--- src/rtl/instruction_loader.sv ---
// UART boot loader: receives a 16-bit little-endian word count followed by
// that many 32-bit little-endian instruction words over an 8N1 serial line,
// writes them into instruction memory, and holds the core in reset meanwhile.
module instruction_loader #(
  parameter int CLKS_PER_BIT = 434,
  parameter int IMEM_AW      = 8,
  parameter int TIMEOUT      = 5_000_000
) (
  input  logic               clk,
  input  logic               rst_n,
  input  logic               uart_rx,
  input  logic               load_en,
  output logic               imem_we,
  output logic [IMEM_AW-1:0] imem_addr,
  output logic [31:0]        imem_wdata,
  output logic               core_rst_n,
  output logic               busy,
  output logic               done,
  output logic               error,
  output logic [IMEM_AW:0]   words_loaded
);

  localparam int BW = $clog2(CLKS_PER_BIT + 1);
  localparam int TW = $clog2(TIMEOUT + 1);
  localparam logic [BW-1:0] FULL_LAST = BW'(CLKS_PER_BIT - 1);
  localparam logic [BW-1:0] HALF_LAST = BW'(CLKS_PER_BIT / 2 - 1);
  localparam logic [TW-1:0] TIMEOUT_V = TW'(TIMEOUT);
  // Largest word count that fits without the address wrapping.
  localparam logic [16:0]   N_MAX     = 17'(2 ** IMEM_AW);

  typedef enum logic [1:0] {RX_IDLE, RX_START, RX_DATA, RX_STOP} rx_state_t;
  typedef enum logic [2:0] {IDLE, HDR_LO, HDR_HI, DATA, DONE, ERROR} state_t;

  // ---------------------------------------------------------------- receiver
  rx_state_t     rx_state_reg, rx_state_next;
  logic          rx_sync1_reg, rx_sync2_reg, rx_prev_reg;
  logic [BW-1:0] baud_cnt_reg;
  logic [2:0]    bit_cnt_reg;
  logic [7:0]    rx_shift_reg;
  logic          rx_fall, half_tick, full_tick;
  logic          rx_start_ok, rx_sample, rx_byte_done, rx_active;
  logic          byte_ok, frame_err;

  assign rx_fall   = rx_prev_reg & ~rx_sync2_reg;
  assign half_tick = (baud_cnt_reg == HALF_LAST);
  assign full_tick = (baud_cnt_reg == FULL_LAST);
  assign byte_ok   = rx_byte_done &  rx_sync2_reg;
  assign frame_err = rx_byte_done & ~rx_sync2_reg;

  // Receiver state register.
  always_ff @(posedge clk or negedge rst_n) begin
    if (!rst_n) rx_state_reg <= RX_IDLE;
    else        rx_state_reg <= rx_state_next;
  end

  // Receiver next state: a start edge is only believed if still low mid-bit.
  always_comb begin
    rx_state_next = rx_state_reg;
    case (rx_state_reg)
      RX_IDLE:  if (rx_fall) rx_state_next = RX_START;
      RX_START: if (half_tick) rx_state_next = rx_sync2_reg ? RX_IDLE : RX_DATA;
      RX_DATA:  if (full_tick && bit_cnt_reg == 3'd7) rx_state_next = RX_STOP;
      RX_STOP:  if (full_tick) rx_state_next = RX_IDLE;
      default:  rx_state_next = RX_IDLE;
    endcase
  end

  // Receiver strobes, decoded from the current state and the bit timer.
  always_comb begin
    rx_start_ok  = (rx_state_reg == RX_START) && half_tick && !rx_sync2_reg;
    rx_sample    = (rx_state_reg == RX_DATA) && full_tick;
    rx_byte_done = (rx_state_reg == RX_STOP) && full_tick;
    rx_active    = (rx_state_reg != RX_IDLE);
  end

  // Line synchronizer, bit timer, bit counter and LSB-first shifter.
  always_ff @(posedge clk or negedge rst_n) begin
    if (!rst_n) begin
      rx_sync1_reg <= 1'b1;
      rx_sync2_reg <= 1'b1;
      rx_prev_reg  <= 1'b1;
      baud_cnt_reg <= '0;
      bit_cnt_reg  <= '0;
      rx_shift_reg <= '0;
    end else begin
      rx_sync1_reg <= uart_rx;
      rx_sync2_reg <= rx_sync1_reg;
      rx_prev_reg  <= rx_sync2_reg;
      if (rx_state_reg == RX_IDLE || rx_start_ok || full_tick) baud_cnt_reg <= '0;
      else                                                     baud_cnt_reg <= baud_cnt_reg + 1'b1;
      if (rx_start_ok)    bit_cnt_reg <= '0;
      else if (rx_sample) bit_cnt_reg <= bit_cnt_reg + 3'd1;
      if (rx_sample) rx_shift_reg <= {rx_sync2_reg, rx_shift_reg[7:1]};
    end
  end

  // ------------------------------------------------------------ load control
  state_t           state_reg, state_next;
  logic [7:0]       n_lo_reg;
  logic [IMEM_AW:0] n_reg;
  logic [1:0]       byte_cnt_reg;
  logic [31:0]      word_reg;
  logic [TW-1:0]    to_cnt_reg;
  logic             imem_we_reg, core_rst_n_reg, done_reg, error_reg;
  logic [IMEM_AW-1:0] imem_addr_reg;
  logic [31:0]      imem_wdata_reg;
  logic [IMEM_AW:0] words_loaded_reg, wl_inc;
  logic [15:0]      n_full;
  logic             loading, timeout_hit, abort;
  logic             load_start, enter_done, enter_error, accept_data;

  assign n_full      = {rx_shift_reg, n_lo_reg};
  assign wl_inc      = words_loaded_reg + 1'b1;
  assign loading     = (state_reg == HDR_LO) || (state_reg == HDR_HI) || (state_reg == DATA);
  assign timeout_hit = (to_cnt_reg == TIMEOUT_V);
  assign abort       = !load_en || frame_err || timeout_hit;

  // Control state register.
  always_ff @(posedge clk or negedge rst_n) begin
    if (!rst_n) state_reg <= IDLE;
    else        state_reg <= state_next;
  end

  // Control next state.
  always_comb begin
    state_next = state_reg;
    case (state_reg)
      IDLE:   if (load_en && rx_start_ok) state_next = HDR_LO;
      HDR_LO: begin
        if (abort)        state_next = ERROR;
        else if (byte_ok) state_next = HDR_HI;
      end
      HDR_HI: begin
        if (abort) state_next = ERROR;
        else if (byte_ok) begin
          if (n_full == 16'd0)           state_next = DONE;
          else if ({1'b0, n_full} > N_MAX) state_next = ERROR;
          else                           state_next = DATA;
        end
      end
      DATA: begin
        if (abort)                                  state_next = ERROR;
        else if (imem_we_reg && wl_inc == n_reg)    state_next = DONE;
      end
      DONE:   state_next = IDLE;
      ERROR:  if (!load_en) state_next = IDLE;
      default: state_next = IDLE;
    endcase
  end

  // Control outputs and transition strobes.
  always_comb begin
    busy        = (state_reg != IDLE);
    load_start  = (state_reg == IDLE) && (state_next == HDR_LO);
    enter_done  = (state_next == DONE) && (state_reg != DONE);
    enter_error = (state_next == ERROR) && (state_reg != ERROR);
    accept_data = (state_reg == DATA) && (state_next == DATA) && byte_ok;
  end

  // Inter-byte watchdog: runs only while loading and the line is quiet.
  always_ff @(posedge clk or negedge rst_n) begin
    if (!rst_n)                                      to_cnt_reg <= '0;
    else if (!loading || rx_active || load_start)    to_cnt_reg <= '0;
    else if (!timeout_hit)                           to_cnt_reg <= to_cnt_reg + 1'b1;
  end

  // Header capture, word assembly, memory write port and status flags.
  always_ff @(posedge clk or negedge rst_n) begin
    if (!rst_n) begin
      core_rst_n_reg   <= 1'b0;
      imem_we_reg      <= 1'b0;
      imem_addr_reg    <= '0;
      imem_wdata_reg   <= '0;
      done_reg         <= 1'b0;
      error_reg        <= 1'b0;
      words_loaded_reg <= '0;
      n_lo_reg         <= '0;
      n_reg            <= '0;
      byte_cnt_reg     <= '0;
      word_reg         <= '0;
    end else begin
      // Core runs only while idle; goes low together with the HDR_LO entry.
      core_rst_n_reg <= (state_next == IDLE);
      imem_we_reg    <= 1'b0;
      if (load_start) begin
        done_reg         <= 1'b0;
        error_reg        <= 1'b0;
        words_loaded_reg <= '0;
      end
      if (enter_done)  done_reg  <= 1'b1;
      if (enter_error) error_reg <= 1'b1;
      if (state_reg == HDR_LO && byte_ok) n_lo_reg <= rx_shift_reg;
      if (state_reg == HDR_HI && byte_ok) n_reg    <= n_full[IMEM_AW:0];
      if (accept_data) begin
        word_reg     <= {rx_shift_reg, word_reg[31:8]};
        byte_cnt_reg <= byte_cnt_reg + 2'd1;
        if (byte_cnt_reg == 2'd3) begin
          imem_we_reg    <= 1'b1;
          imem_addr_reg  <= words_loaded_reg[IMEM_AW-1:0];
          imem_wdata_reg <= {rx_shift_reg, word_reg[31:8]};
        end
      end
      if (state_reg == DATA && imem_we_reg) words_loaded_reg <= wl_inc;
      // A partial word never survives an abort or a new load.
      if (load_start || enter_error) byte_cnt_reg <= '0;
    end
  end

  assign imem_we      = imem_we_reg;
  assign imem_addr    = imem_addr_reg;
  assign imem_wdata   = imem_wdata_reg;
  assign core_rst_n   = core_rst_n_reg;
  assign done         = done_reg;
  assign error        = error_reg;
  assign words_loaded = words_loaded_reg;

endmodule

--- config.mk ---
export PLATFORM = asap7
export DESIGN_NAME = instruction_loader
export DESIGN_NICKNAME = d
export VERILOG_FILES = /design/src/rtl/instruction_loader.sv
export SDC_FILE = /design/constraint.sdc
export NUM_CORES = 1
export LEC_CHECK = 0
export ABC_CLOCK_PERIOD_IN_PS = 631
export BUFFER_PORTS_ARGS = -buffer_cell BUFx2_ASAP7_75t_R
export CORE_ASPECT_RATIO = 0.8
export CORE_UTILIZATION = 55
export CORNER = WC
export CTS_CLUSTER_SIZE = 40
export DETAILED_ROUTE_END_ITERATION = 7
export PLACE_DENSITY = 0.86
export RECOVER_POWER = 50
export SKIP_CTS_REPAIR_TIMING = 1
export SLEW_MARGIN = 10
export SYNTH_ARGS = -nofsm -noshare
export SYNTH_HDL_FRONTEND = slang
export SYNTH_SLANG_ARGS = --single-unit
--- constraint.sdc ---
# times in ps, capacitances in fF
create_clock -name clk -period 631 [get_ports clk]
set_clock_uncertainty 20 [all_clocks]
set_input_delay 31.55 -clock clk [delete_from_list [all_inputs] [get_ports clk]]
set_output_delay 31.55 -clock clk [all_outputs]
set_load 5 [all_outputs]
==> results of run 1 <==
kinds of logic (layout without fill, tap and decap cells):
group | count (synthesis) | count (layout)
simple gates | 274 | 274
flops | 147 | 147
compound gates | 140 | 140
buf+inv | 117 | 214
xor+xnor | 31 | 31
other cells | 1 | 147
worst max path at each step:
stage / endpoint / slack, ps / cells after the start
CTS: imem_wdata[28] / -2 / 9
floorplan: imem_wdata[16] / 3 / 9
finish: word_reg[22] / 9 / 9
global placement: imem_wdata[20] / 17 / 9
detailed placement: imem_wdata[28] / 4 / 9
global route: word_reg[30] / -1 / 9
power breakdown:
group | total [uW] | switching (uW) | internal (uW)
logic | 26.3 | 15.6 | 9.66
clock network | 206 | 86.2 | 120
registers | 166 | 5.61 | 160
through the flow:
stage	hold WS, ps	cell area (um2)	setup WS (ps)	setup TNS [ps]	total power [uW]
2_1_floorplan	-31.3	115	3.38	0	187
3_3_place_gp	18.4	122	17.0	0	194
3_5_place_dp	18.4	122	3.68	0	194
4_1_cts	-116	127	-1.97	-11.9	398
5_1_grt	11.9	128	-1.08	-3.63	409
6_report	17.7	128	9.44	0	398
area by class of cell:
type	count	area, um2
Fill cell	926	66.3
Inverter	75	3.31
Sequential cell	147	55.7
Multi-Input combinational cell	445	46.4
Timing Repair Buffer	107	8.22
Tie cell	147	6.43
Clock inverter	8	0.977
Tap cell	92	2.68
Clock buffer	24	4.51
worst max-delay path: stages (launching register included):
cell         delay, ps
DFFASRHQNx1         97
OR4x2               94
BUFx3               44
NOR2x1              29
XNOR2x2             62
AND5x1              39
OR5x1               72
BUFx5               57
AND2x2              44
AOI21x1             21
per-layer routing:
metal | up-vias | share of wire [%] | global-route usage (%)
M6 | 0 | 0 | 0
M5 | 0 | 2.7 | 2.34
M3 | 492 | 51 | 19.6
M1 | 2648 | - | -
M4 | 63 | 12 | 2.52
M2 | 3980 | 34 | 22.4
M7 | - | 0 | 0
layout by cell type (no fill, tap or decap), types with 2 or more instances in the layout:
| master | netlist | final |
|---|---|---|
| XNOR2x2 | 14 | 14 |
| BUFx3 | 2 | 3 |
| NOR2x1 | 16 | 16 |
| BUFx10 | 0 | 20 |
| AO32x1 | 3 | 3 |
| BUFx2 | 36 | 100 |
| OR5x1 | 8 | 8 |
| AND2x2 | 95 | 95 |
| OAI21x1 | 12 | 12 |
| INVx4 | 0 | 5 |
| BUFx6f | 4 | 4 |
| OA21x2 | 22 | 22 |
| TIEHIx1 | 1 | 147 |
| AND5x1 | 9 | 9 |
| DFFASRHQNx1 | 147 | 147 |
| INVx1 | 74 | 74 |
| NAND3x1 | 2 | 2 |
| OR4x1 | 10 | 9 |
| NAND2x1 | 43 | 43 |
| OR2x2 | 19 | 19 |
| NOR3x1 | 2 | 2 |
| OR3x1 | 22 | 22 |
| XOR2x2 | 17 | 17 |
| AOI21x1 | 80 | 80 |
| OA211x2 | 5 | 5 |
| INVx3 | 1 | 2 |
| AO21x1 | 13 | 13 |
| AND4x1 | 10 | 10 |
| AND3x1 | 35 | 35 |
==> summary.md, run 1 <==
| Metric | Value |
|---|---|
| CP Max Fanout | 26 |
| Final period util | between 90% and 100% |
| CTS root buffer | BUFx4 |
| Remaining antenna violation count | 0 |
| Final wirelength | 1940 um |
| Tmin final | 622 ps |
| Layout cell share with drive strength beyond 1 | roughly a third |
| Post-synth top area share | 51.2% |
| Global-route wire length before repair | approximately 3200 um |
| WL M4 | around 230 um |
| Max Root-Sink Buffers | 2 |
| M3 Routed Length | a little under 1000 um |
| CP Capture Type | register |
| Starting Density | 56.0% |
| Gr usage total | a little under a tenth |
| Cell Pwr Density | 3110 nW/um2 |
| R2r startpoint | words_loaded[2] |
| Layout Cells excl Fill | approximately 1,000 |
| Xor/xnor cell area share of the yosys netlist | around 4.6% |
| Synthesized area | between 100 and 150 um2 |
| Simple-gate area share of the yosys netlist | a little under a quarter |
| FF-to-FF setup slack | ~9.4 ps |
| Ports | just under 60 |
| Synth unique cells | 35 |
| Syn Area/Cell | about 0.15 um2 |
| Pleak | 1.51 uW |
| Slew HR | -77.4% |
| Max reg flops | 32 |
| Row count | 46 |
| CTS tree | done |
| Worst reg2reg endpoint | word_reg[22] |
| Gpl congestion | roughly 0.57 |
| CTS sink cnt | 147 |
| Vias per cell | 6.87 |
| Fmax | ~1600 MHz |
| Wire length per cell | about 1.9 um |
| IO buf count | 57 |
| Sequential-to-total area share from yosys stat | between 50% and 60% |
| Top cells by area, synth | DFFASRHQNx1, AOI21x1, AND2x2, NAND2x1, INVx1 |
| Cells after Synth | about 700 |
| H-tree levels | 4 |
| Hold Crit Endpoint | rx_sync1_reg |
| Util after Layout | between 60 and 70% |
| Placed cell count | between 1,000 and 1,500 |
| Top cells by count, synth | DFFASRHQNx1, AND2x2, AOI21x1 |
| Final slew viol count | ~150 |
| Worst EP required | 698 ps |
| Hold Startpoint | uart_rx |
| Die area | 258 um2 |
| Latest clock arrival within the worst-skew pair | between 100 and 150 ps |
| Largest net degree at the start of global routing | 83 |
| Ys Warns | 1 |
| Worst EP arrival | about 690 ps |
| Status | finished with violations |
| CP Class | register to register |
| Failing checks | max-slew violations |
| GRT overflow | 0 |
| Vias in the first global route | around 6,600 |
| Count leader, synth | DFFASRHQNx1 |
| DP Wirelength | approximately 1400 um |
| Setup Viol. Count Final | 0 |
| Adder-Cell Fraction of Synth Area | 0% |
| Min-delay worst type | primary input to register |
| Top_reg_cell synth | DFFASRHQNx1 |
| Ant diodes | 0 |
| Initial DRC count | around 270 |
| Post-synthesis compound-gate area fraction | around 15% |
| Die height | around 15 um |
| Drt drc | 0 |
| Cts bufs inserted | 17 |
| DRT Pass-1 Iters | 4 |
| WHS Path Cells | 6 |
| Syn-to-layout area delta | 17.8% |
| R2R cell count | 9 |
| Chip width | approximately 18 um |
| Crit path launch type | register |
| Endpoints failing hold | 0 |
| Clock-pin slew on the worst setup and hold paths | between 20 and 25 ps |
| M2 WL | ~670 um |
| Core ar. | 194 um2 |
| Via count | 7,183 |
| Max Cap Viol | 0 |
| Async SR Flop Fraction | 100% |
| Peak supply drop | roughly 1900 uV |
| Yosys top cell by area | DFFASRHQNx1 |
| Nets | around 940 |
| Worst Tran Pin Value | around 570 ps |
| Setup crit start | words_loaded[2] |
| Largest family of logic cells by synthesized area | simple AND/OR/NAND/NOR gates |
| Yosys reg bits | 147 |
Power figures use the tool's default switching activity.
==> run 2, diff against run 1 <==
--- a/config.mk
+++ b/config.mk
@@ -5,14 +5,14 @@
 export SDC_FILE = /design/constraint.sdc
 export NUM_CORES = 1
 export LEC_CHECK = 0
-export ABC_CLOCK_PERIOD_IN_PS = 631
+export ABC_CLOCK_PERIOD_IN_PS = 710
 export BUFFER_PORTS_ARGS = -buffer_cell BUFx2_ASAP7_75t_R
 export CORE_ASPECT_RATIO = 0.8
-export CORE_UTILIZATION = 55
+export CORE_UTILIZATION = 60
 export CORNER = WC
 export CTS_CLUSTER_SIZE = 40
 export DETAILED_ROUTE_END_ITERATION = 7
-export PLACE_DENSITY = 0.86
+export PLACE_DENSITY = 0.89
 export RECOVER_POWER = 50
 export SKIP_CTS_REPAIR_TIMING = 1
 export SLEW_MARGIN = 10
==> constraint.sdc (replaced) <==
# times in ps, capacitances in fF
create_clock -name clk -period 710 [get_ports clk]
set_clock_uncertainty 20 [all_clocks]
set_input_delay 35.5 -clock clk [delete_from_list [all_inputs] [get_ports clk]]
set_output_delay 35.5 -clock clk [all_outputs]
set_load 5 [all_outputs]
==> summary.md, run 2 (synthesized netlist as in run 1, its figures left out) <==
| Metric | Value |
|---|---|
| Min-delay worst type | primary input to register |
| Setup Viol. Count Final | 0 |
| Worst Tran Pin Value | between 500 and 600 ps |
| DP Wirelength | 1370 um |
| Pleak | between 1 and 1.5 uW |
| Ports | 58 |
| Status | finished with violations |
| Util after Layout | between 70% and 80% |
| Gpl congestion | roughly 0.6 |
| Failing checks | max-slew violations |
| Critical-path cell list | OR4x1, BUFx2, NOR2x1, XNOR2x2, AND5x1, OR4x1, BUFx3, AND2x2, AOI21x1 |
| Global-route wire length before repair | 3140 um |
| Crit path top cell by count | OR4x1 |
| Nets | a little over 900 |
| Hold Startpoint | uart_rx |
| Max reg flops | 32 |
| Starting Density | roughly three fifths |
| Fmax | ~1500 MHz |
| RSZ-0062 raised after global routing | false |
| Max Cap Viol | 0 |
| Largest net degree at the start of global routing | 80 |
| Endpoints failing hold | 0 |
| Peak supply drop | 1610 uV |
| GRT overflow | 0 |
| Core ar. | 178 um2 |
| Vias per cell | ~6.9 |
| Via count | between 7,000 and 8,000 |
| Syn-to-layout area delta | 16.1% |
| Remaining antenna violation count | 0 |
| Max Root-Sink Buffers | 2 |
| Slowest CP cell | DFFASRHQNx1 |
| Layout cell share with drive strength beyond 1 | roughly a third |
| CP Max Fanout | 33 |
| Worst EP arrival | 740 ps |
| Tmin final | 672 ps |
| H-tree levels | 4 |
| Drt drc | 0 |
| R2r startpoint | words_loaded[3] |
| Latest clock arrival within the worst-skew pair | 125 ps |
| IO buf count | between 50 and 60 |
| GR peak layer | M2 |
| Final period util | roughly 95% |
| Chip width | 17.1 um |
| CTS root buffer | BUFx4 |
| Most frequent cells in the layout | DFFASRHQNx1, TIEHIx1, AND2x2 |
| Vias in the first global route | around 6,400 |
| CTS tree | done |
| Crit path launch type | register |
| Wire length per cell | about 1.9 um |
| Clock-pin slew on the worst setup and hold paths | approximately 24 ps |
| Worst EP required | ~780 ps |
| GR Layer Usage M2 | a little under a quarter |
| Die area | around 240 um2 |
| Final wirelength | approximately 1900 um |
| CP Capture Type | register |
| CP Class | register to register |
| Crit path largest cell delay | between 100 and 150 ps |
| Cell Pwr Density | between 2000 and 3000 nW/um2 |
| TNS Setup | 0 ps |
| Die height | between 10 and 15 um |
| M4 capacity usage during global routing | slightly above 3% |
| Cts bufs inserted | 17 |
| Setup crit start | words_loaded[3] |
| GR Util M3 | 20.3% |
| Slew HR | -58.2% |
| DRT Pass-1 Iters | 5 |
| Row count | 44 |
| CTS sink cnt | 147 |
| Gr usage total | a little over 10% |
| Ant diodes | 0 |
| Initial DRC count | just under 200 |
| Final slew viol count | between 100 and 150 |
run 2: final timing paths:
check                      cells past startpoint             to  slack (ps)
max                                            9  imem_wdata[9]          38
min                                            6   rx_sync1_reg          22
max reg2reg                                    9  imem_wdata[9]          38
min reg2reg                                    1   rx_sync2_reg          49
max in group asynchronous                      6   rx_sync1_reg         364
min in group asynchronous                      5   state_reg[2]         122
run 2: cell type report:
class	count	area [um2]
Sequential cell	147	55.7
Fill cell	833	52.0
Multi-Input combinational cell	445	46.4
Timing Repair Buffer	87	6.59
Tie cell	147	6.43
Clock buffer	23	4.53
Inverter	75	3.31
Tap cell	88	2.57
Clock inverter	9	0.787
run 2: through the flow:
step	setup slack, ps	hold WS [ps]	instance area [um2]	power, uW	instances
detailed placement	48.9	22.6	120	172	978
global route	27.3	17.0	126	364	1021
finish	37.7	22.0	126	354	1021
global placement	66.7	22.3	120	171	978
CTS	47.6	-113	126	354	1010
floorplan	82.4	-27.3	115	166	856
run 2: critical path, delay by kind of cell, from the launching register on:
kind	cells	cell delay [ps]
flip-flops	1	104
XOR/XNOR	1	61
AO/OA/AOI/OAI	1	19
AND/OR/NAND/NOR	5	289
buffers and inverters	2	130
run 2: metal layers:
metal / part of all wire (%) / wire [um]
M4: 11 / 205
M7: 0 / 0
M3: 52 / 993
M2: 35 / 661
M5: 2.6 / 49
M6: 0 / 0
run 2: power by group:
part	total [uW]	internal, uW	switching, uW
Sequential	149	142	6.49
Clock	184	108	75.4
Combinational	21.6	7.85	12.7
Total	354	258	94.6
